Note: the PDK is modified. The flow below ran on ASAP7 with modified .lib files, in which the cells' delays, pin capacitances and power were randomly rescaled. The results are therefore not those of the original ASAP7. The other PDK files (.lef, .gds, wire RC) are unchanged.

**config.mk**
```make
export PLATFORM = asap7
export DESIGN_NAME = obstacle_scheduler
export DESIGN_NICKNAME = d
export VERILOG_FILES = /design/src/rtl/obstacle_scheduler.sv
export SDC_FILE = /design/constraint.sdc
export NUM_CORES = 1
export LEC_CHECK = 0
export BC_NLDM_LIB_FILES = /design/modified/asap7sc7p5t_AO_RVT_FF_nldm_211120.lib /design/modified/asap7sc7p5t_INVBUF_RVT_FF_nldm_220122.lib /design/modified/asap7sc7p5t_OA_RVT_FF_nldm_211120.lib /design/modified/asap7sc7p5t_SIMPLE_RVT_FF_nldm_211120.lib /design/modified/asap7sc7p5t_SEQ_RVT_FF_nldm_220123.lib
export BUFFER_PORTS_ARGS = -buffer_cell BUFx2_ASAP7_75t_R
export CAP_MARGIN = 40
export CORE_MARGIN = 3
export CORE_UTILIZATION = 50
export CORNER = BC
export DETAILED_ROUTE_END_ITERATION = 8
export PLACE_DENSITY = 0.74
export SLEW_MARGIN = 20
export SYNTH_ARGS = -nofsm -noshare
export SYNTH_HDL_FRONTEND = slang
export SYNTH_SLANG_ARGS = --single-unit
```
**constraint.sdc**
```tcl
# times in ps, capacitances in fF
create_clock -name clk -period 290 [get_ports clk]
set_input_delay 58 -clock clk [delete_from_list [all_inputs] [get_ports clk]]
set_output_delay 58 -clock clk [all_outputs]
set_load 5 [all_outputs]
```
**src/rtl/obstacle_scheduler.sv**
```systemverilog
// Obstacle field sequencer: scrolls NUM_OBS obstacles left per frame, respawns them with LFSR heights, runs game FSM and score.
// Optional build macro OBSTACLE_SPEEDUP_EN raises the scroll speed every 8th respawn up to MAX_SPEED.
module obstacle_scheduler #(
  parameter int NUM_OBS   = 3,
  parameter int OBS_SIZE  = 40,
  parameter int SCREEN_W  = 640,
  parameter int SCREEN_H  = 480,
  parameter int SPEED     = 2,
  parameter logic [10*NUM_OBS-1:0] INIT_X = {10'd160, 10'd230, 10'd300},
  parameter logic [9*NUM_OBS-1:0]  INIT_Y = {9'd20, 9'd200, 9'd300},
  parameter int MAX_SPEED = 8
) (
  input  logic                   clk,
  input  logic                   rst_n,
  input  logic                   frame_tick,
  input  logic                   start,
  input  logic                   pause,
  input  logic                   collision,
  output logic [10*NUM_OBS-1:0]  obstacle_x,
  output logic [9*NUM_OBS-1:0]   obstacle_y,
  output logic [15:0]            score,
  output logic [1:0]             game_state
);

  typedef enum logic [1:0] {
    IDLE   = 2'd0,
    RUN    = 2'd1,
    PAUSED = 2'd2,
    OVER   = 2'd3
  } state_t;

  localparam int Y_LIM = SCREEN_H - OBS_SIZE;
  // Starting speed is clamped so it can never sit above the ceiling.
  localparam logic [3:0] BASE_SPEED = 4'((SPEED < MAX_SPEED) ? SPEED : MAX_SPEED);

  state_t              state;
  logic [15:0]         lfsr;
  logic [3:0]          speed;
  logic                restart;
  logic                move;
  logic [10*NUM_OBS-1:0] next_x;
  logic [9*NUM_OBS-1:0]  next_y;
  logic [3:0]          respawn_cnt;
  logic [8:0]          cand;
  logic [16:0]         score_sum;

  assign game_state = state;
  assign restart    = start && ((state == IDLE) || (state == OVER));
  assign move       = (state == RUN) && !collision && !pause && frame_tick;
  assign score_sum  = {1'b0, score} + 17'(respawn_cnt);

`ifdef OBSTACLE_SPEEDUP_EN
  localparam logic [3:0] SPEED_CAP = 4'(MAX_SPEED);

  logic [3:0] speed_q;
  logic [2:0] resp_mod;
  logic [3:0] mod_sum;

  assign speed   = speed_q;
  assign mod_sum = {1'b0, resp_mod} + respawn_cnt;

  // A carry out of the 3-bit respawn counter marks the 8th respawn.
  always_ff @(posedge clk or negedge rst_n) begin
    if (!rst_n) begin
      speed_q  <= BASE_SPEED;
      resp_mod <= 3'd0;
    end else if (restart) begin
      speed_q  <= BASE_SPEED;
      resp_mod <= 3'd0;
    end else if (move) begin
      resp_mod <= mod_sum[2:0];
      if (mod_sum[3] && (speed_q < SPEED_CAP))
        speed_q <= speed_q + 4'd1;
    end
  end
`else
  assign speed = BASE_SPEED;
`endif

  always_comb begin
    next_x      = obstacle_x;
    next_y      = obstacle_y;
    respawn_cnt = 4'd0;
    cand        = 9'd0;
    for (int k = 0; k < NUM_OBS; k++) begin
      cand = lfsr[k +: 9];
      if (obstacle_x[10*k +: 10] >= 10'(speed)) begin
        next_x[10*k +: 10] = obstacle_x[10*k +: 10] - 10'(speed);
      end else begin
        next_x[10*k +: 10] = 10'(SCREEN_W);
        next_y[9*k +: 9]   = (cand <= 9'(Y_LIM)) ? cand : (cand - 9'd256);
        respawn_cnt        = respawn_cnt + 4'd1;
      end
    end
  end

  always_ff @(posedge clk or negedge rst_n) begin
    if (!rst_n)
      lfsr <= 16'hACE1;
    else
      lfsr <= {lfsr[14:0], lfsr[15] ^ lfsr[13] ^ lfsr[12] ^ lfsr[10]};
  end

  always_ff @(posedge clk or negedge rst_n) begin
    if (!rst_n) begin
      state      <= IDLE;
      obstacle_x <= INIT_X;
      obstacle_y <= INIT_Y;
      score      <= 16'd0;
    end else begin
      case (state)
        IDLE: if (start) state <= RUN;
        RUN: begin
          if (collision)  state <= OVER;
          else if (pause) state <= PAUSED;
        end
        PAUSED: begin
          if (collision)   state <= OVER;
          else if (!pause) state <= RUN;
        end
        OVER: if (start) state <= RUN;
        default: state <= IDLE;
      endcase

      if (restart) begin
        obstacle_x <= INIT_X;
        obstacle_y <= INIT_Y;
        score      <= 16'd0;
      end else if (move) begin
        obstacle_x <= next_x;
        obstacle_y <= next_y;
        score      <= score_sum[16] ? 16'hFFFF : score_sum[15:0];
      end
    end
  end

endmodule

```
**asap7_excerpts/config.mk**
```make
# From asap7/config.mk (excerpt)
# The design's config.mk overrides what is set with ?=.
export DONT_USE_CELLS          = *x1p*_ASAP7* *xp*_ASAP7*
export DONT_USE_CELLS          += SDF* ICG*
export IO_PLACER_H             ?= M4
export IO_PLACER_V             ?= M5
export PLACE_DENSITY ?= 0.60
export MIN_ROUTING_LAYER       ?= M2
export MIN_CLK_ROUTING_LAYER   ?= M4
export MAX_ROUTING_LAYER       ?= M7
```
**asap7_excerpts/tech.lef**
```lef
# From asap7/lef/asap7_tech_1x_201209.lef (excerpt)
LAYER M2
  TYPE ROUTING ;
  DIRECTION HORIZONTAL ;
  WIDTH 0.018 ;
  PITCH 0.045 0.036 ;
END M2
LAYER M3
  TYPE ROUTING ;
  DIRECTION VERTICAL ;
  PITCH 0.036 ;
  WIDTH 0.018 ;
END M3
LAYER M4
  TYPE ROUTING ;
  DIRECTION HORIZONTAL ;
  PITCH 0.048 ;
  WIDTH 0.024 ;
END M4
LAYER M5
  TYPE ROUTING ;
  DIRECTION VERTICAL ;
  PITCH 0.048 ;
  WIDTH 0.024 ;
END M5
LAYER M6
  TYPE ROUTING ;
  DIRECTION HORIZONTAL ;
  PITCH 0.064 ;
  WIDTH 0.032 ;
END M6
LAYER M7
  TYPE ROUTING ;
  DIRECTION VERTICAL ;
  PITCH 0.064 ;
  WIDTH 0.032 ;
  TYPE ROUTING ;
  DIRECTION VERTICAL ;
END M7
# From asap7/lef/asap7sc7p5t_28_R_1x_220121a.lef (excerpt)
SITE asap7sc7p5t
  CLASS CORE ;
  SIZE 0.054 BY 0.270 ;
END asap7sc7p5t
```
**asap7_excerpts/setRC.tcl**
```tcl
# From asap7/setRC.tcl (excerpt)
# Resistance in kohm and capacitance in fF, per um of wire. Final timing uses extracted values instead.
set_layer_rc -layer M2 -resistance 4.62311E-02 -capacitance 1.84542E-01
set_layer_rc -layer M3 -resistance 3.63251E-02 -capacitance 1.53955E-01
set_layer_rc -layer M4 -resistance 2.03083E-02 -capacitance 1.89434E-01
set_layer_rc -layer M5 -resistance 1.93005E-02 -capacitance 1.71593E-01
set_layer_rc -layer M6 -resistance 1.18619E-02 -capacitance 1.76146E-01
set_layer_rc -layer M7 -resistance 1.25311E-02 -capacitance 1.47030E-01
set_wire_rc -signal -resistance 3.23151E-02 -capacitance 1.73323E-01
set_wire_rc -clock -resistance 5.13971E-02 -capacitance 1.44549E-01
```
**asap7_excerpts/modified/cells.lib**
```liberty
/* modified .lib: these are not the original PDK's values */
/* Excerpt of the modified library that the flow read. Cells: for some kinds of gate, the type with
   the most instances after synthesis (run 1). Some cells of the worst setup path after layout (run
   1) are included. Delay tables are given for some arcs of that path, cut to the rows and columns
   near its slews and loads. Where several tables fit an arc's edges, the slowest sets its delay;
   tables that set no delay on this path are left out. Further tables are examples, with their first
   few index points only. Units and nominal conditions, the same in each file, are given once. Other
   cells, attributes and tables are omitted. */
/* /design/modified/asap7sc7p5t_AO_RVT_FF_nldm_211120.lib (modified) */
library (asap7sc7p5t_AO_RVT_FF_nldm_211120) {
  delay_model : table_lookup;
  capacitive_load_unit (1,ff);
  leakage_power_unit : "1pW";
  time_unit : "1ps";
  voltage_unit : "1V";
  nom_voltage : 0.77;
  lu_table_template (delay_template_7x7_x1) {
    variable_1 : input_net_transition;
    variable_2 : total_output_net_capacitance;
  }
  power_lut_template (power_template_7x7_x1) {
    variable_1 : input_transition_time;
    variable_2 : total_output_net_capacitance;
  }
  cell (AO21x1_ASAP7_75t_R) {
    area : 0.08748;
    leakage_power () {
      value : 56.5904;
    }
    pin (Y) {
      direction : output;
      function : "(A1 * A2) + (B)";
      max_capacitance : 46.08;
      timing () {
        related_pin : "A2";
        timing_sense : positive_unate;
        timing_type : combinational;
        cell_rise (delay_template_7x7_x1) {
          index_1 ("5, 10, 20");
          index_2 ("0.72, 1.44");
          values ( \
            "12.1427, 14.3677", \
            "13.4975, 15.7195", \
            "15.6244, 17.9008" \
          );
        }
      }
      internal_power () {
        related_pin : "B";
        when : "(!A1 * !A2)";
        rise_power (power_template_7x7_x1) {
          index_1 ("5, 10");
          index_2 ("0.72, 1.44, 2.88");
          values ( \
            "0.155704, 0.163029, 0.169381", \
            "0.148228, 0.154255, 0.16083" \
          );
        }
      }
    }
    pin (A1) {
      direction : input;
      capacitance : 0.651008;
    }
    pin (A2) {
      direction : input;
      capacitance : 0.665882;
    }
    pin (B) {
      direction : input;
      capacitance : 0.666186;
    }
  }
}
/* /design/modified/asap7sc7p5t_INVBUF_RVT_FF_nldm_220122.lib (modified) */
library (asap7sc7p5t_INVBUF_RVT_FF_nldm_211120) {
  lu_table_template (delay_template_7x7_x1) {
    variable_1 : input_net_transition;
    variable_2 : total_output_net_capacitance;
  }
  power_lut_template (power_template_7x7_x1) {
    variable_1 : input_transition_time;
    variable_2 : total_output_net_capacitance;
  }
  cell (BUFx2_ASAP7_75t_R) {
    area : 0.0729;
    leakage_power () {
      value : 99.1556;
    }
    pin (Y) {
      direction : output;
      function : "A";
      max_capacitance : 92.16;
    }
    pin (A) {
      direction : input;
      capacitance : 0.467404;
    }
  }
  cell (BUFx3_ASAP7_75t_R) {
    area : 0.08748;
    pin (Y) {
      direction : output;
      function : "A";
      max_capacitance : 92.16;
      timing () {
        related_pin : "A";
        timing_sense : positive_unate;
        timing_type : combinational;
        cell_rise (delay_template_7x7_x1) {
          index_1 ("20, 40, 80");
          index_2 ("1.44, 2.88, 5.76");
          values ( \
            "17.8828, 19.7693, 23.0457", \
            "21.9186, 23.8752, 27.1884", \
            "27.1313, 29.2194, 32.6219" \
          );
        }
      }
    }
    pin (A) {
      direction : input;
      capacitance : 0.561746;
    }
  }
  cell (INVx1_ASAP7_75t_R) {
    area : 0.04374;
    leakage_power () {
      value : 38.161;
    }
    pin (Y) {
      direction : output;
      function : "!A";
      max_capacitance : 46.08;
      timing () {
        related_pin : "A";
        timing_sense : negative_unate;
        timing_type : combinational;
        cell_rise (delay_template_7x7_x1) {
          index_1 ("5, 10");
          index_2 ("0.72, 1.44");
          values ( \
            "4.01549, 5.54232", \
            "5.15819, 6.84248" \
          );
        }
      }
      internal_power () {
        related_pin : "A";
        rise_power (power_template_7x7_x1) {
          index_1 ("5, 10, 20");
          index_2 ("0.72, 1.44");
          values ( \
            "0.184215, 0.189724", \
            "0.177367, 0.180683", \
            "0.179759, 0.181054" \
          );
        }
      }
    }
    pin (A) {
      direction : input;
      capacitance : 0.690553;
    }
  }
}
/* /design/modified/asap7sc7p5t_OA_RVT_FF_nldm_211120.lib (modified) */
library (asap7sc7p5t_OA_RVT_FF_nldm_211120) {
  lu_table_template (delay_template_7x7_x1) {
    variable_1 : input_net_transition;
    variable_2 : total_output_net_capacitance;
  }
  cell (OAI21x1_ASAP7_75t_R) {
    area : 0.11664;
    leakage_power () {
      value : 64.1022;
    }
    pin (Y) {
      direction : output;
      function : "(!A1 * !A2) + (!B)";
      max_capacitance : 46.08;
      timing () {
        related_pin : "A1";
        timing_sense : negative_unate;
        timing_type : combinational;
        cell_rise (delay_template_7x7_x1) {
          index_1 ("5, 10");
          index_2 ("0.72, 1.44");
          values ( \
            "7.09041, 8.87224", \
            "8.49045, 10.2443" \
          );
        }
      }
    }
    pin (A1) {
      direction : input;
      capacitance : 1.04094;
    }
    pin (A2) {
      direction : input;
      capacitance : 0.906293;
    }
    pin (B) {
      direction : input;
      capacitance : 1.15827;
    }
  }
}
/* /design/modified/asap7sc7p5t_SIMPLE_RVT_FF_nldm_211120.lib (modified) */
library (asap7sc7p5t_SIMPLE_RVT_FF_nldm_250407) {
  lu_table_template (delay_template_7x7) {
    variable_1 : input_net_transition;
    variable_2 : total_output_net_capacitance;
  }
  cell (AND3x1_ASAP7_75t_R) {
    area : 0.08748;
    cell_leakage_power : 36.7549;
    leakage_power () {
      value : 36.7549;
    }
    pin (Y) {
      direction : output;
      function : "(A * B * C)";
      max_capacitance : 46.08;
      timing () {
        related_pin : "B";
        timing_sense : positive_unate;
        timing_type : combinational;
        cell_rise (delay_template_7x7) {
          index_1 ("10, 20");
          index_2 ("0.72, 1.44, 2.88");
          values ( \
            "20.3764, 23.3629, 28.4842", \
            "22.5162, 25.5193, 30.6509" \
          );
        }
      }
    }
    pin (A) {
      direction : input;
      capacitance : 0.633722;
    }
    pin (B) {
      direction : input;
      capacitance : 0.594074;
    }
    pin (C) {
      direction : input;
      capacitance : 0.626054;
    }
  }
  cell (FAx1_ASAP7_75t_R) {
    area : 0.20412;
    cell_leakage_power : 142.521;
    leakage_power () {
      value : 142.521;
    }
    pin (CON) {
      direction : output;
      function : "(!A * !B) + (!A * !CI) + (!B * !CI)";
      max_capacitance : 46.08;
      timing () {
        related_pin : "CI";
        timing_sense : negative_unate;
        timing_type : combinational;
        when : "(!A * B)";
        cell_rise (delay_template_7x7) {
          index_1 ("5, 10");
          index_2 ("1.44, 2.88");
          values ( \
            "12.8442, 18.4469", \
            "13.9176, 19.5605" \
          );
        }
      }
    }
    pin (SN) {
      direction : output;
      function : "(A * B * !CI) + (A * !B * CI) + (!A * B * CI) + (!A * !B * !CI)";
      max_capacitance : 46.08;
    }
    pin (A) {
      direction : input;
      capacitance : 2.22718;
    }
    pin (B) {
      direction : input;
      capacitance : 2.44376;
    }
    pin (CI) {
      direction : input;
      capacitance : 1.79991;
    }
  }
  cell (NAND2x1_ASAP7_75t_R) {
    area : 0.08748;
    cell_leakage_power : 43.8137;
    leakage_power () {
      value : 43.8137;
    }
    pin (Y) {
      direction : output;
      function : "(!A) + (!B)";
      max_capacitance : 46.08;
      timing () {
        related_pin : "A";
        timing_sense : negative_unate;
        timing_type : combinational;
        cell_rise (delay_template_7x7) {
          index_1 ("5, 10");
          index_2 ("0.72, 1.44");
          values ( \
            "6.2815, 7.90333", \
            "7.60912, 9.24064" \
          );
        }
      }
    }
    pin (A) {
      direction : input;
      capacitance : 0.981872;
    }
    pin (B) {
      direction : input;
      capacitance : 0.9833;
    }
  }
  cell (NOR2x1_ASAP7_75t_R) {
    area : 0.08748;
    cell_leakage_power : 29.3587;
    leakage_power () {
      value : 29.3587;
    }
    pin (Y) {
      direction : output;
      function : "(!A * !B)";
      max_capacitance : 46.08;
      timing () {
        related_pin : "A";
        timing_sense : negative_unate;
        timing_type : combinational;
        cell_rise (delay_template_7x7) {
          index_1 ("5, 10, 20");
          index_2 ("0.72, 1.44");
          values ( \
            "6.10934, 7.81028", \
            "7.20671, 8.96194", \
            "8.62048, 10.7132" \
          );
        }
      }
    }
    pin (A) {
      direction : input;
      capacitance : 0.99139;
    }
    pin (B) {
      direction : input;
      capacitance : 1.00481;
    }
  }
  cell (OR2x2_ASAP7_75t_R) {
    area : 0.08748;
    pin (Y) {
      direction : output;
      function : "(A) + (B)";
      max_capacitance : 92.16;
      timing () {
        related_pin : "B";
        timing_sense : positive_unate;
        timing_type : combinational;
        cell_fall (delay_template_7x7) {
          index_1 ("5, 10");
          index_2 ("1.44, 2.88");
          values ( \
            "13.1423, 15.1246", \
            "14.3497, 16.3355" \
          );
        }
      }
    }
    pin (A) {
      direction : input;
      capacitance : 0.493742;
    }
    pin (B) {
      direction : input;
      capacitance : 0.491956;
    }
  }
  cell (OR3x1_ASAP7_75t_R) {
    area : 0.08748;
    cell_leakage_power : 80.0874;
    leakage_power () {
      value : 80.0874;
    }
    pin (Y) {
      direction : output;
      function : "(A) + (B) + (C)";
      max_capacitance : 46.08;
    }
    pin (A) {
      direction : input;
      capacitance : 0.562178;
    }
    pin (B) {
      direction : input;
      capacitance : 0.527341;
    }
    pin (C) {
      direction : input;
      capacitance : 0.55579;
    }
  }
  cell (TIEHIx1_ASAP7_75t_R) {
    area : 0.04374;
    cell_leakage_power : 0.56215;
    leakage_power () {
      value : 0.56215;
    }
    pin (H) {
      direction : output;
      function : "1";
    }
  }
  cell (XNOR2x2_ASAP7_75t_R) {
    area : 0.16038;
    cell_leakage_power : 89.5317;
    leakage_power () {
      value : 89.5317;
    }
    pin (Y) {
      direction : output;
      function : "(A * B) + (!A * !B)";
      max_capacitance : 92.16;
      timing () {
        related_pin : "B";
        timing_sense : negative_unate;
        timing_type : combinational;
        when : "!A";
        cell_fall (delay_template_7x7) {
          index_1 ("5, 10");
          index_2 ("1.44, 2.88");
          values ( \
            "19.4024, 21.4522", \
            "20.3505, 22.3963" \
          );
        }
      }
    }
    pin (A) {
      direction : input;
      capacitance : 0.833325;
    }
    pin (B) {
      direction : input;
      capacitance : 0.781042;
    }
  }
}
/* /design/modified/asap7sc7p5t_SEQ_RVT_FF_nldm_220123.lib (modified) */
library (asap7sc7p5t_SEQ_RVT_FF_nldm_220123) {
  lu_table_template (delay_template_7x7) {
    variable_1 : input_net_transition;
    variable_2 : total_output_net_capacitance;
  }
  power_lut_template (passive_power_template_7x1) {
    variable_1 : input_transition_time;
  }
  cell (DFFASRHQNx1_ASAP7_75t_R) {
    area : 0.37908;
    leakage_power () {
      value : 167.79;
    }
    pin (QN) {
      direction : output;
      function : "IQN";
      max_capacitance : 46.08;
      timing () {
        related_pin : "CLK";
        timing_sense : non_unate;
        timing_type : rising_edge;
        cell_rise (delay_template_7x7) {
          index_1 ("10, 20, 40");
          index_2 ("2.88, 5.76, 11.52");
          values ( \
            "34.9184, 41.9819, 54.0269", \
            "36.895, 43.9607, 56.0011", \
            "39.7627, 46.8278, 58.8634" \
          );
        }
      }
    }
    pin (CLK) {
      direction : input;
      capacitance : 0.573593;
      internal_power () {
        when : "(!D * !RESETN * !SETN * !QN)";
        rise_power (passive_power_template_7x1) {
          index_1 ("5, 10");
          values ( \
            "0.3345, 0.32966" \
          );
        }
      }
    }
    pin (D) {
      direction : input;
      capacitance : 0.710709;
    }
    pin (RESETN) {
      direction : input;
      capacitance : 0.915316;
    }
    pin (SETN) {
      direction : input;
      capacitance : 1.32748;
    }
    ff (IQN,IQNN) {
      clear : "!SETN";
      clocked_on : "CLK";
      next_state : "!D";
      preset : "!RESETN";
    }
  }
}
```
# results with the modified .lib
# Cells and area after synthesis (run 1), for the excerpt's cell types
# lib_cell n total_area_um2
set synth_cells_by_type {}
lappend synth_cells_by_type {INVx1 94 4.112}
lappend synth_cells_by_type {DFFASRHQNx1 88 33.359}
lappend synth_cells_by_type {AO21x1 40 3.499}
lappend synth_cells_by_type {AND3x1 31 2.712}
lappend synth_cells_by_type {OR3x1 25 2.187}
lappend synth_cells_by_type {BUFx2 24 1.750}
lappend synth_cells_by_type {OAI21x1 21 2.449}
lappend synth_cells_by_type {XNOR2x2 14 2.245}
lappend synth_cells_by_type {NAND2x1 13 1.137}
lappend synth_cells_by_type {NOR2x1 11 0.962}
lappend synth_cells_by_type {OR2x2 4 0.350}
lappend synth_cells_by_type {BUFx3 2 0.175}
lappend synth_cells_by_type {FAx1 1 0.204}
lappend synth_cells_by_type {TIEHIx1 1 0.044}
lappend synth_cells_by_type {{types not in the excerpt (23)} 108 12.510}
lappend synth_cells_by_type {{all cells} 477 67.695}

# Worst setup path after layout (run 1), arc by arc
# Loads are pin plus wire capacitance. Wire resistance can move a delay away from a plain table lookup.
dict set report layout_path_start {
  kind {reg-to-reg}
  launch_clk_at_ps 54.0
}
# lib_cell pins edge_in_out wire_delay_in_ps in_slew_ps load_cap_fF cell_delay_ps
set layout_path_arcs {}
lappend layout_path_arcs {DFFASRHQNx1 {CLK to QN} {rise to rise} 0.0 23.8 3.77 39.5}
lappend layout_path_arcs {AND5x2 {D to Y} {rise to rise} 0.2 24.4 1.42 36.8}
lappend layout_path_arcs {AND3x1 {B to Y} {rise to rise} 0.1 13.9 2.43 27.6}
lappend layout_path_arcs {XNOR2x2 {B to Y} {rise to rise} 0.2 22.5 0.95 19.0}
lappend layout_path_arcs {XNOR2x2 {B to Y} {rise to fall} 0.1 6.0 2.35 20.8}
lappend layout_path_arcs {OR2x2 {B to Y} {fall to fall} 0.2 8.8 1.83 14.6}
lappend layout_path_arcs {FAx1 {CI to CON} {fall to rise} 0.1 7.4 2.61 17.9}
lappend layout_path_arcs {BUFx3 {A to Y} {rise to rise} 0.1 34.1 4.05 23.8}
lappend layout_path_arcs {AND4x1 {C to Y} {rise to rise} 0.4 13.9 1.74 30.4}
lappend layout_path_arcs {AO21x1 {A2 to Y} {rise to rise} 0.1 19.2 0.52 14.8}
lappend layout_path_arcs {AO22x1 {A2 to Y} {rise to rise} 0.0 6.7 0.75 16.3}
dict set report layout_capture {
  arrival_time_ps 317.0
  required_time_ps 335.2
  setup_slack_ps 18.1
}

# results with the modified .lib
==> summary.md, run 1 <==
For the via count of the first global-routing pass, the log shows 4476. The areal power density over the cells was 14300 mW/mm^2; the area fraction in compound gates after synthesis was 0.1885. Fill cells in the final layout number 703. The horizontal extent of the die works out to 17.64 um. The clock latency reported for the late side of the worst-skew pair was 55 ps.

Clock root buffer: BUFx4_ASAP7_75t_R. For the final database, setup skew stands at 4.105 ps. Derived from the worst setup path, the maximum achievable clock frequency is 3678 MHz.

The tools report the starting density of the core as 0.5142. The netlist uses 37 different library cells. The final routed wire length divided by cell count is 2.127 um. The die covers 311.0 sq um. Once the clock tree was built, the setup fixing pass inserted 0 buffers. In this run the cell area measured after placement is 79.67 sq um.

The internal power was 0.6973 mW; the switching power of the nets was 0.4730 mW. The minimum period implied by the final worst setup slack works out to 271.9 ps. The sequential element share of the synthesized area is 0.4928. The number of buffers created by CTS was 9; the critical path arrival was 317 ps.

In this run the count of I/O pins placed on the die edge is 81. The endpoint class of the critical path was a flop. The total routing usage reported by global routing came out at 0.06101. Before CTS, the worst setup slack after placement is 21.40 ps.

Routability-driven placement finished with a final weighted congestion of 0.5458. The share of layout cells above drive strength 1 works out to 0.2831. The main combinational cell family by area after synthesis was compound AO/OA/AOI/OAI gates.

The basic-gate share of the synthesized area counting and, or, nand and nor cells is 0.1835. The synthesis-stage register bit count was 88; the part of the total power dissipated in sequential elements was 0.326. The register clock-pin slew on the reported worst setup and hold paths is 26 ps. Entering global routing, the biggest net connects 30 pins. The number of rows in the core area is 42, and the reported leakage power is 36.97 nW. The cell that appears most often on the critical path is XNOR2x2_ASAP7_75t_R. The run gives 0 as the antenna diode instance count.

The logs give 0.307 for the clock network fraction of design power and 4 for the detailed-router iteration count before antenna repair. After the first detailed-routing iteration, the DRC count stood at 107. The count of pins over their slew limit was 0; the worst ir drop on vdd was 5355 uV. The number of buffers added to fix hold violations after cts is 0, and the wire length of the first global-routing pass is 2415 um.

The post-layout instance count excluding filler cells is 734. The sum of negative setup slack was 0 ps. The layout-stage area growth over the synthesis result was 20.87%. TritonCTS built the clock tree. The switching part of the total came out at 0.4041.

The top cell types in the final layout, fill and taps aside, are 94 x INVx1_ASAP7_75t_R, 88 x DFFASRHQNx1_ASAP7_75t_R, 88 x TIEHIx1_ASAP7_75t_R. Synthesis produced 477 cells. The synthesis warning total is 1, and the proportion of power drawn by combinational gates is 0.366. The routed layout has 4923 vias. The run gives 0 as the final count of hold timing violations. The run finished with clean final reports. The logs give 2 for the buffer levels on the longest clock path and 0.6727 for the worst relative slew slack. At the end of the flow, the number of nets in the layout was 652.

The share of the clock period used by the worst path after layout is 0.9375. The parity-gate share of the synthesized area counting xor and xnor cells was 0.03554. The run gives 0 as the count of cells resized by post-cts repair. The largest driver fanout on the critical path works out to 5. The area of the core came out at 131.7 sq um. The mapped netlist covers 67.70 sq um. For this run, design rule violations remaining after detail routing come to 0. For the antenna violation net count after detailed routing, the log shows 0.

The library cell used most frequently in the layout, excluding fill and tap cells, is INVx1_ASAP7_75t_R. STA puts the critical path data required time at 335 ps. Setup repair after global routing left no endpoint under its margin. After detailed routing, the number of vias per cell comes to 6.707. For the setup-violating endpoint count in the final report, the log shows 0. Including well taps, the total number of placed cells is 718. The share of async-settable or async-resettable flops after synthesis works out to 1.000. The synthesized-area fraction occupied by adder cells was 0.004954. The sequential cells in the finished layout cover a total of 33.36 sq um. The worst-path cell with the longest stage delay was DFFASRHQNx1_ASAP7_75t_R. The global-route congestion overflow total is 0. The category of the critical setup timing path is flop to flop.

The height of the die was 17.64 um. The final standard cell area without fillers came out at 81.82 sq um. The mean cell area of the mapped netlist works out to 0.1419 sq um. The number of port buffers was 77. The dominant synthesized flop cell is DFFASRHQNx1_ASAP7_75t_R.

Summed over all nets, the half-perimeter wirelength after detailed placement is 1201 um. Overall power consumption after layout is estimated at 1.170 mW. The path class of the tightest hold or removal check is input port to asynchronous set/reset pin.

STA classifies the critical path startpoint as a flop. CTS built an H-tree with a depth of 3. Routed wire length: 1561 um.

The signal on the critical path passes through AND5x2, AND3x1, XNOR2x2, XNOR2x2, OR2x2, FAx1, BUFx3, AND4x1, AO21x1, AO22x1. The final worst slack is 18.14 ps, and the footprint of the multi-input gates is 28.24 sq um. For the pin with the worst max-slew slack, the measured transition is 104.7 ps. The tree built by TritonCTS fans out to 88 sinks.

The number of violations of the max-capacitance limit is 0, and the highest cell delay on the worst timing path is 40 ps.
## logic make-up after synthesis
group	count (synthesis)
and+or+nand+nor	131
buffers and inverters	122
AOI/OAI and AO/OA	117
DFF	88
xor gates and xnor gates	15
adders and majority gates	2
other	2
## layout make-up
class | instances | share of cell area
repair buffers | 96 | 0.09195
clock inverters | 5 | 0.008375
clock buffers | 11 | 0.01800
flip-flops and latches | 88 | 0.4077
tie cells | 91 | 0.04865
multi-input cells | 265 | 0.3452
inverters | 94 | 0.05025
well taps | 84 | 0.02994
## stage by stage
step | hold slack [ps] | utilization
floorplan | 22.41 | -
global placement | 22.68 | 0.6051
detailed placement | 23.03 | 0.6051
CTS | 20.80 | 0.6215
global route | 17.79 | 0.6215
finish | 16.92 | 0.6215
## sequential cells by signal, indices dropped and copies added, names as in the netlist
| register | flops |
|---|---|
| game_state | 2 |
| lfsr | 16 |
| obstacle_x | 27 |
| obstacle_y | 27 |
| score | 16 |
## metal layers
metal | global-route usage | up-vias | wire length (um)
M1 | - | 1824 | -
M2 | 0.1314 | 2683 | 552
M3 | 0.1176 | 356 | 733
M4 | 0.03138 | 60 | 217
M5 | 0.01781 | 0 | 58
M6 | 0 | 0 | 0
M7 | 0 | - | 0
## path summary, 6_finish.rpt
check	slack, ps	startpoint	depth (start not counted)	endpoint
max	18	obstacle_x[4]	10	score[6]
min	17	rst_n	1	obstacle_y[9]
max reg2reg	18	obstacle_x[4]	10	score[6]
min reg2reg	23	lfsr[14]	1	lfsr[15]
max in group asynchronous	181	rst_n	2	obstacle_x[3]
min in group clk	23	lfsr[14]	1	lfsr[15]
## cell usage after synthesis, types with 5 or more instances
| cell type | number | area, sq um |
|---|---|---|
| OAI21x1_ASAP7_75t_R | 21 | 2.449 |
| OR3x1_ASAP7_75t_R | 25 | 2.187 |
| OA21x2_ASAP7_75t_R | 15 | 1.531 |
| NOR2x1_ASAP7_75t_R | 11 | 0.9623 |
| AND2x2_ASAP7_75t_R | 18 | 1.575 |
| AND4x1_ASAP7_75t_R | 7 | 0.7144 |
| AOI21x1_ASAP7_75t_R | 8 | 0.9331 |
| AO21x1_ASAP7_75t_R | 40 | 3.499 |
| BUFx2_ASAP7_75t_R | 24 | 1.750 |
| DFFASRHQNx1_ASAP7_75t_R | 88 | 33.36 |
| AND3x1_ASAP7_75t_R | 31 | 2.712 |
| INVx1_ASAP7_75t_R | 94 | 4.112 |
| OR4x1_ASAP7_75t_R | 8 | 0.8165 |
| AOI22x1_ASAP7_75t_R | 5 | 0.7290 |
| XNOR2x2_ASAP7_75t_R | 14 | 2.245 |
| AO22x1_ASAP7_75t_R | 10 | 1.312 |
| NAND2x1_ASAP7_75t_R | 13 | 1.137 |
| OA211x2_ASAP7_75t_R | 9 | 1.050 |
## worst max-delay path, delay by kind of cell (launching register included)
family / cells / cell delay (ps)
adder cells (fa/ha/maj): 1 / 18
buffers and inverters: 1 / 24
flip-flops: 1 / 40
AND/OR/NAND/NOR: 4 / 109
AO/OA/AOI/OAI: 2 / 31
XOR/XNOR: 2 / 40
## power by group through the flow
stage               sequential (mW)  combinational (mW)  clock, mW
floorplan                     0.391               0.334          0
global placement              0.390               0.426          0
detailed placement            0.392               0.429          0
CTS                           0.382               0.430      0.362
global route                  0.384               0.449      0.377
finish                        0.382               0.429      0.359
Note: power is estimated with default switching activity, not from simulation.
==> run 2: changes to the inputs <==
--- a/config.mk
+++ b/config.mk
@@ -5,6 +5,7 @@
 export SDC_FILE = /design/constraint.sdc
 export NUM_CORES = 1
 export LEC_CHECK = 0
+export ABC_AREA = 1
 export BC_NLDM_LIB_FILES = /design/modified/asap7sc7p5t_AO_RVT_FF_nldm_211120.lib /design/modified/asap7sc7p5t_INVBUF_RVT_FF_nldm_220122.lib /design/modified/asap7sc7p5t_OA_RVT_FF_nldm_211120.lib /design/modified/asap7sc7p5t_SIMPLE_RVT_FF_nldm_211120.lib /design/modified/asap7sc7p5t_SEQ_RVT_FF_nldm_220123.lib
 export BUFFER_PORTS_ARGS = -buffer_cell BUFx2_ASAP7_75t_R
 export CAP_MARGIN = 40
@@ -13,6 +14,7 @@
 export CORNER = BC
 export DETAILED_ROUTE_END_ITERATION = 8
 export PLACE_DENSITY = 0.74
+export RECOVER_POWER = 25
 export SLEW_MARGIN = 20
 export SYNTH_ARGS = -nofsm -noshare
 export SYNTH_HDL_FRONTEND = slang
# results with the modified .lib
==> run 2 against run 1 <==
Effect of this change: global-route usage fell by 0.087 points; first-iteration DRC count up 69%; count of clock-buffer cells in the layout decreased by 1; highest routed layer unchanged; worst hold slack gained 2.3 ps; combinational power increased by 37%; die area is 2.2% higher; flip-flop and latch count unchanged; clock skew grew 2.3 ps; critical path depth is 5 higher; via count is 0.28% higher; largest cell class unchanged; largest power group unchanged; critical path type unchanged; area after synthesis is 3.3% higher.
==> summary.md, run 2 <==
The share of the clock period used by the worst path after layout is 0.9650 (was 0.9375), and the sum of negative setup slack is 0 ps (unchanged). The residual DRC count was 0 (unchanged). The final count of hold timing violations came out at 0 (unchanged). Via count of the first global-routing pass: 4699 (was 4476). The worst-path cell with the longest stage delay was DFFASRHQNx1_ASAP7_75t_R (unchanged). The area share of the leading cell type in the synthesized netlist came out at 0.4770 (was 0.4928). The minimum period implied by the final worst setup slack was 279.9 ps (was 271.9 ps); the buffer levels on the longest clock path was 2 (unchanged).

The worst relative slew slack was 0.4881 (was 0.6727); the reported leakage power was 34.56 nW (was 36.97 nW). The tools report the final worst slack as 10.14 ps (was 18.14 ps). The kind of start point of the critical path is a flop (unchanged). The endpoint of the most critical register-to-register path was score[10] (was score[6]). The number of port buffers is 77 (unchanged), and the post-layout net count is 672 (was 652). The tools report the detailed placement HPWL as 1223 um (was 1201 um). The logs give 88 (unchanged) for the number of sinks driven by the clock tree and 498 (was 477) for the gate count after technology mapping. The worst ir drop on vdd is 7629 uV (was 5355 uV).

The run finished with clean final reports. For the count of pins over their slew limit, the log shows 0 (unchanged). The transition time at the pin with the least slew margin is 163.8 ps (was 104.7 ps), and the register clock-pin slew on the reported worst setup and hold paths is 27 ps (was 26 ps). The mean number of vias per cell was 6.548 (was 6.707). For the post-layout utilization of the core, the log shows 0.6281 (was 0.6215).

TritonCTS built the clock tree. The most frequent standard cell in the layout excluding fill and tap cells was INVx1_ASAP7_75t_R (unchanged). Start of the worst register-to-register path: obstacle_x[11] (was obstacle_x[4]). Largest area contributor in the synthesized netlist: DFFASRHQNx1_ASAP7_75t_R (unchanged). Synthesis warning total: 1 (unchanged).

Height of the die: 17.83 um (was 17.64 um). The data required time of the worst path was 335 ps (about the same); the number of top-level pins was 81 (unchanged). Largest registers: obstacle_x (27), obstacle_y (27) (unchanged). The path depth of the worst reg2reg path is 15 (was 10). The antenna diode instance count was 0 (unchanged).

The unique cell type count in the Yosys netlist was 42 (was 37); the global-route congestion overflow total was 0 (unchanged). The logs give 2481 um (was 2415 um) for the wire length of the first global-routing pass and 0 (unchanged) for the number of buffers added to fix hold violations after cts. The run gives 58 ps (was 55 ps) as the clock latency reported for the late side of the worst-skew pair. The clock root buffer was BUFx4_ASAP7_75t_R (unchanged).

The layout-stage area growth over the synthesis result came out at 19.89% (was 20.87%). Mean cell area of the mapped netlist: 0.1404 sq um (was 0.1419 sq um). The category of the critical setup timing path is flop to flop (unchanged). The detailed-router iteration count before antenna repair was 4 (unchanged); the mapped cell area was 69.94 sq um (was 67.70 sq um). The antenna violation net count after detailed routing came out at 0 (unchanged).

The maximum number of pins on one net before global-route repair was 36 (was 30); the maximum clock frequency was 3573 MHz (was 3678 MHz). The share of async-settable or async-resettable flops after synthesis is 1.000 (unchanged). The run gives 0 (unchanged) as the setup-violating endpoint count in the final report. The endpoint class of the critical path was a flop (unchanged). Number of buffers created by CTS: 9 (unchanged). The horizontal extent of the die works out to 17.83 um (was 17.64 um). Setup repair after global routing left no endpoint under its margin. The setup slack at placement was 13.66 ps (was 21.40 ps); the highest cell delay on the worst timing path was 42 ps (was 40 ps).

Cells along the critical path: NAND2x2, NOR2x2, NAND3x1, XOR2x1, XOR2x2, NAND2x2, FAx1, INVx1, OR4x1, NOR2x1, INVx1, NOR2x1, AND3x2, OAI21x1, OAI21x1 (was AND5x2, AND3x1, XNOR2x2, XNOR2x2, OR2x2, FAx1, BUFx3, AND4x1, AO21x1, AO22x1). The fill cell total of the finished layout is 704 (was 703). For the critical path arrival, the log shows 325 ps (was 317 ps). Most frequent cells after synthesis: 110 x INVx1_ASAP7_75t_R, 88 x DFFASRHQNx1_ASAP7_75t_R, 47 x AO21x1_ASAP7_75t_R, 42 x NAND2x1_ASAP7_75t_R, 29 x NOR2x1_ASAP7_75t_R (was 94 x INVx1_ASAP7_75t_R, 88 x DFFASRHQNx1_ASAP7_75t_R, 40 x AO21x1_ASAP7_75t_R, 31 x AND3x1_ASAP7_75t_R, 25 x OR3x1_ASAP7_75t_R). The tools report the detailed-route via count as 4937 (was 4923). The areal power density over the cells was 16780 mW/mm^2 (was 14300 mW/mm^2); the full die area was 317.8 sq um (was 311.0 sq um). The final routed wire length divided by cell count works out to 2.068 um (was 2.127 um). The number of DRC markers in iteration 0 came out at 181 (was 107). Leading cell types by total area after synthesis: DFFASRHQNx1_ASAP7_75t_R 48%, INVx1_ASAP7_75t_R 6.9%, AO21x1_ASAP7_75t_R 5.9% (was DFFASRHQNx1_ASAP7_75t_R 49%, INVx1_ASAP7_75t_R 6.1%, AO21x1_ASAP7_75t_R 5.2%). Leading cell type by number of instances after synthesis: INVx1_ASAP7_75t_R (unchanged). The tools report the H-tree depth as 3 (unchanged).

The logs give 0.5308 (was 0.5458) for the final estimated routing congestion in global placement and 0.4770 (was 0.4928) for the sequential element share of the synthesized area. The tools report the register-to-register path setup slack as 10 ps (was 18 ps). The run gives 0.06014 (was 0.06101) as the total routing usage reported by global routing. The synthesis-stage register bit count is 88 (unchanged).

Most frequent cells in the layout: 110 x INVx1_ASAP7_75t_R, 88 x DFFASRHQNx1_ASAP7_75t_R, 88 x TIEHIx1_ASAP7_75t_R (was 94 x INVx1_ASAP7_75t_R, 88 x DFFASRHQNx1_ASAP7_75t_R, 88 x TIEHIx1_ASAP7_75t_R). The logs give 1559 um (was 1561 um) for the routed wire length and 0 (unchanged) for the count of cells resized by post-cts repair. The share of layout cells above drive strength 1 was 0.2522 (was 0.2831); the starting density of the core was 0.5239 (was 0.5142). For the number of violations of the max-capacitance limit, the log shows 0 (unchanged). Type of the worst min-delay path: input port to asynchronous set/reset pin (unchanged).

The dominant synthesized flop cell was DFFASRHQNx1_ASAP7_75t_R (unchanged). Post-CTS setup repair buffer count: 0 (unchanged). For the area of the core, the log shows 133.5 sq um (was 131.7 sq um). The number of rows in the core area is 42 (unchanged), and the largest driver fanout on the critical path is 6 (was 5). Worst clock skew: 6.412 ps (was 4.105 ps).
[run 2: changes by cell type after synthesis, sizes merged, moves of 7 or more]
cell / previous run / this run
AO32: 4 / 14
XOR2: 1 / 17
NOR2: 11 / 37
NAND2: 14 / 49
INV: 94 / 119
AO21: 40 / 47
AND3: 31 / 24
OR3: 25 / 1
BUF: 28 / 16
XNOR2: 14 / 3
AO22: 10 / 3
AND2: 18 / 7
[run 2: kinds of logic (layout without fill, tap and decap cells)]
kind of cell / Yosys count / after routing / synth area share
xor+xnor: 20 / 20 / 0.04628
other cells: 2 / 91 / 0.001251
simple gates: 137 / 137 / 0.1978
flops: 88 / 88 / 0.4770
compound gates: 115 / 115 / 0.1772
fa+ha+maj: 1 / 1 / 0.002918
buf+inv: 135 / 218 / 0.09756
[run 2: critical path, delay by kind of cell, from the launching register on]
kind / cells / cell delay, ps
xor+xnor: 2 / 36
flops: 1 / 42
fa+ha+maj: 1 / 19
compound gates: 2 / 15
simple gates: 8 / 132
buf+inv: 2 / 21
[run 2: layout make-up]
cell class | count | area [sq um] | share of cell area
sequential | 88 | 33.36 | 0.3978
multi-input combinational | 273 | 29.68 | 0.3540
timing repair buffer | 83 | 6.109 | 0.07286
inverter | 119 | 5.380 | 0.06416
tie | 91 | 3.980 | 0.04747
tap | 84 | 2.449 | 0.02921
clock inverter | 6 | 1.531 | 0.01826
clock buffer | 10 | 1.356 | 0.01617
[run 2: how the worst max path moves through the flow]
stage	startpoint	endpoint	slack [ps]	cells after the start
2_1_floorplan	obstacle_x[11]	score[11]	29	15
3_3_place_gp	obstacle_x[11]	score[7]	19	15
3_5_place_dp	obstacle_x[11]	score[10]	14	15
4_1_cts	obstacle_x[11]	score[10]	9	15
5_1_grt	obstacle_x[11]	score[3]	0.7	15
6_report	obstacle_x[11]	score[10]	10	15
[run 2: per-stage QoR]
step | instance area [sq um] | hold slack (ps) | total power, mW | instances
3_5_place_dp | 81.11 | 23.22 | 1.042 | 738
2_1_floorplan | 73.83 | 22.41 | 0.9391 | 587
6_report | 83.85 | 19.19 | 1.407 | 754
4_1_cts | 84.00 | 12.11 | 1.418 | 754
5_1_grt | 83.85 | 20.02 | 1.458 | 754
3_3_place_gp | 81.11 | 22.81 | 1.034 | 738
[run 2: power by group]
group | total [mW] | leakage, nW | internal [mW] | switching [mW]
registers | 0.441 | 8.24 | 0.383 | 0.0580
clock network | 0.380 | 2.01 | 0.176 | 0.204
logic | 0.586 | 24.3 | 0.224 | 0.362
[run 2: layer usage]
| metal | GRT usage | wire length [um] |
|---|---|---|
| M2 | 0.1219 | 535 |
| M3 | 0.1231 | 783 |
| M4 | 0.02816 | 179 |
| M5 | 0.02000 | 60 |
| M6 | 0 | 0 |
| M7 | 0 | 0 |
==> run 3: changes to the inputs <==
==> constraint.sdc (replaced) <==
# times in ps, capacitances in fF
create_clock -name clk -period 230 [get_ports clk]
set_input_delay 46 -clock clk [delete_from_list [all_inputs] [get_ports clk]]
set_output_delay 46 -clock clk [all_outputs]
set_load 5 [all_outputs]
# results with the modified .lib
==> run 3 against run 2 <==
Effect of this change: critical path type unchanged; clock power up 30%; flip-flop and latch count is the same; global-route usage down 0.080 points; cell area increased by 5.5%; fmax grew 14%; sequential share of layout area fell by 2.1 points; die area stayed put; the flow now finishes with violations (setup timing); worst hold slack worse by 2.4 ps; setup slack worse by 25 ps; final cell count rose by 6.2%.
==> summary.md, run 3 (synthesized netlist as in run 2, its figures left out) <==
The flow ran to the end, but the final reports show violations. The final reports fail on setup timing. The detailed-route via count was 5102 (was 4937); the antenna diode instance count was 0 (unchanged). For the post-layout utilization of the core, the log shows 0.6628 (was 0.6281). The mean number of vias per cell is 6.370 (was 6.548). The final routed wire length divided by cell count works out to 1.948 um (was 2.068 um). Most frequent cells in the layout: 109 x INVx1_ASAP7_75t_R, 88 x DFFASRHQNx1_ASAP7_75t_R, 88 x TIEHIx1_ASAP7_75t_R (was 110 x INVx1_ASAP7_75t_R, 88 x DFFASRHQNx1_ASAP7_75t_R, 88 x TIEHIx1_ASAP7_75t_R). The run gives 0 (unchanged) as the global-route congestion overflow total.

For the critical path arrival, the log shows 290 ps (was 325 ps). The category of the critical setup timing path is flop to flop (unchanged). The final estimated routing congestion in global placement was 0.5371 (was 0.5308). The highest cell delay on the worst timing path was 34 ps (was 42 ps); the post-layout net count was 719 (was 672). The tools report the starting density of the core as 0.5239 (unchanged). For the final worst slack, the log shows -14.44 ps (was 10.14 ps).

The maximum clock frequency is 4091 MHz (was 3573 MHz). The logs give 276 ps (was 335 ps) for the data required time of the worst path and 128 (was 181) for the number of DRC markers in iteration 0. The number of top-level pins was 81 (unchanged). Largest registers: obstacle_x (27), obstacle_y (27) (unchanged). The kind of start point of the critical path was a flop (unchanged). For the full die area, the log shows 317.8 sq um (unchanged). The worst clock skew is 4.257 ps (was 6.412 ps).

The height of the die came out at 17.83 um (unchanged). The tools report the number of rows in the core area as 42 (unchanged). The fill cell total of the finished layout was 707 (was 704); the detailed placement HPWL was 1239 um (was 1223 um). The logs give 15 (was 0) for the setup-violating endpoint count in the final report and 0.05933 (was 0.06014) for the total routing usage reported by global routing. The horizontal extent of the die was 17.83 um (unchanged). Cells along the critical path: NAND2x1, NOR2x1, NAND3x2, XOR2x1, XOR2x2, NAND2x2, FAx1, INVx1, OR4x1, NOR2x1, INVx2, NOR2x2, AND3x4, OAI21x1, OAI21x1 (was NAND2x2, NOR2x2, NAND3x1, XOR2x1, XOR2x2, NAND2x2, FAx1, INVx1, OR4x1, NOR2x1, INVx1, NOR2x1, AND3x2, OAI21x1, OAI21x1). TritonCTS built the clock tree.

The run gives 2445 um (was 2481 um) as the wire length of the first global-routing pass. The most frequent standard cell in the layout excluding fill and tap cells was INVx1_ASAP7_75t_R (unchanged). Worst-path cell with the longest stage delay: DFFASRHQNx1_ASAP7_75t_R (unchanged).

The final standard cell area without fillers is 88.49 sq um (was 83.85 sq um). The logs give -165.7 ps (was 0 ps) for the sum of negative setup slack and -12.67 ps (was 13.66 ps) for the setup slack at placement. The number of sinks driven by the clock tree came out at 88 (unchanged).

The minimum period implied by the final worst setup slack works out to 244.4 ps (was 279.9 ps). The areal power density over the cells was 21320 mW/mm^2 (was 16780 mW/mm^2). The logs give 9982 uV (was 7629 uV) for the worst ir drop on vdd and 56 ps (was 58 ps) for the clock latency reported for the late side of the worst-skew pair. The worst relative slew slack is 0.6684 (was 0.4881).

The number of port buffers works out to 77 (unchanged). The type of the worst min-delay path is input port to flop (was input port to asynchronous set/reset pin). The detailed-router iteration count before antenna repair is 4 (unchanged), and the final worst hold slack is 16.81 ps (was 19.19 ps). The tools report the via count of the first global-routing pass as 4833 (was 4699). The share of layout cells above drive strength 1 is 0.3110 (was 0.2522). For the area of the core, the log shows 133.5 sq um (unchanged). Number of violations of the max-capacitance limit: 0 (unchanged). Setup repair after global routing could not meet its margin everywhere. The routed wire length came out at 1560 um (was 1559 um). For the reported leakage power, the log shows 40.88 nW (was 34.56 nW).

The maximum number of pins on one net before global-route repair was 24 (was 36); the transition time at the pin with the least slew margin was 106.1 ps (was 163.8 ps). For the residual DRC count, the log shows 0 (unchanged). The final count of hold timing violations came out at 0 (unchanged).

The register clock-pin slew on the reported worst setup and hold paths was 26 ps (was 27 ps); the post-place instance area was 85.15 sq um (was 81.11 sq um). The share of the clock period used by the worst path after layout is 1.063 (was 0.9650). Largest driver fanout on the critical path: 6 (unchanged). The clock root buffer was BUFx4_ASAP7_75t_R (unchanged).

The layout-stage area growth over the synthesis result was 26.52% (was 19.89%); the H-tree depth was 3 (unchanged). The count of pins over their slew limit is 0 (unchanged). Endpoint class of the critical path: a flop (unchanged). The number of buffers created by CTS is 9 (unchanged), and the antenna violation net count after detailed routing is 0 (unchanged). The buffer levels on the longest clock path came out at 2 (unchanged).
[run 3: cell types whose count changed in the layout (fill, tap and decap cells not counted), sizes merged]
| cell | change |
|---|---|
| BUF | +48 |
| CKINVDC | -1 |
[run 3: through the flow]
stage,power (mW),instances
6_report,1.886,801
5_1_grt,1.946,801
4_1_cts,1.899,799
3_5_place_dp,1.408,779
3_3_place_gp,1.398,779
2_1_floorplan,1.185,587
[run 3: worst max-delay path, delay by kind of cell (launching register included)]
| kind | cells | cell delay [ps] |
|---|---|---|
| adders and majority gates | 1 | 14 |
| buffers and inverters | 2 | 19 |
| AOI/OAI and AO/OA | 2 | 15 |
| and+or+nand+nor | 8 | 113 |
| xor gates and xnor gates | 2 | 36 |
| DFF | 1 | 34 |
[run 3: layout make-up]
type                    count  area [sq um]  share of cell area
inverters                 119         5.395             0.06097
repair buffers            130         10.19              0.1152
well taps                  84         2.449             0.02768
tie cells                  91         3.980             0.04498
flip-flops and latches     88         33.36              0.3770
clock buffers              11         1.589             0.01796
clock inverters             5         1.210             0.01368
multi-input cells         273         30.31              0.3426
[run 3: worst paths after layout]
kind	from	end	slack (ps)	cells after the start
min	frame_tick	score[8]	17	2
min reg2reg	lfsr[11]	lfsr[12]	21	1
max reg2reg	obstacle_x[7]	score[3]	-14	15
max	obstacle_x[7]	score[3]	-14	15
min in group asynchronous	rst_n	obstacle_x[22]	22	2
max in group asynchronous	rst_n	obstacle_x[3]	91	3
[run 3: power breakdown]
part           internal (mW)  switching, mW
Sequential             0.482         0.0519
Combinational          0.366          0.491
Clock                  0.250          0.246
[run 3: timing repair]
| action | in CTS | in global routing |
|---|---|---|
| pin swaps | 6 | 5 |
| hold endpoints to repair | 0 | 1 |
| setup buffers | 4 | 2 |
| hold buffers | 0 | 1 |
| resized for setup | 1 | 3 |
| setup endpoints to repair | 15 | 15 |
[run 3: routing by layer]
metal  wire length [um]  vias up  global-route usage  share of wire
M1                    -     1915                   -              -
M2                  515     2781              0.1160           0.33
M3                  799      344              0.1277           0.51
M4                  204       62             0.02853           0.13
M5                   41        0             0.01550          0.026
M6                    0        0                   0              0
M7                    0        -                   0              0
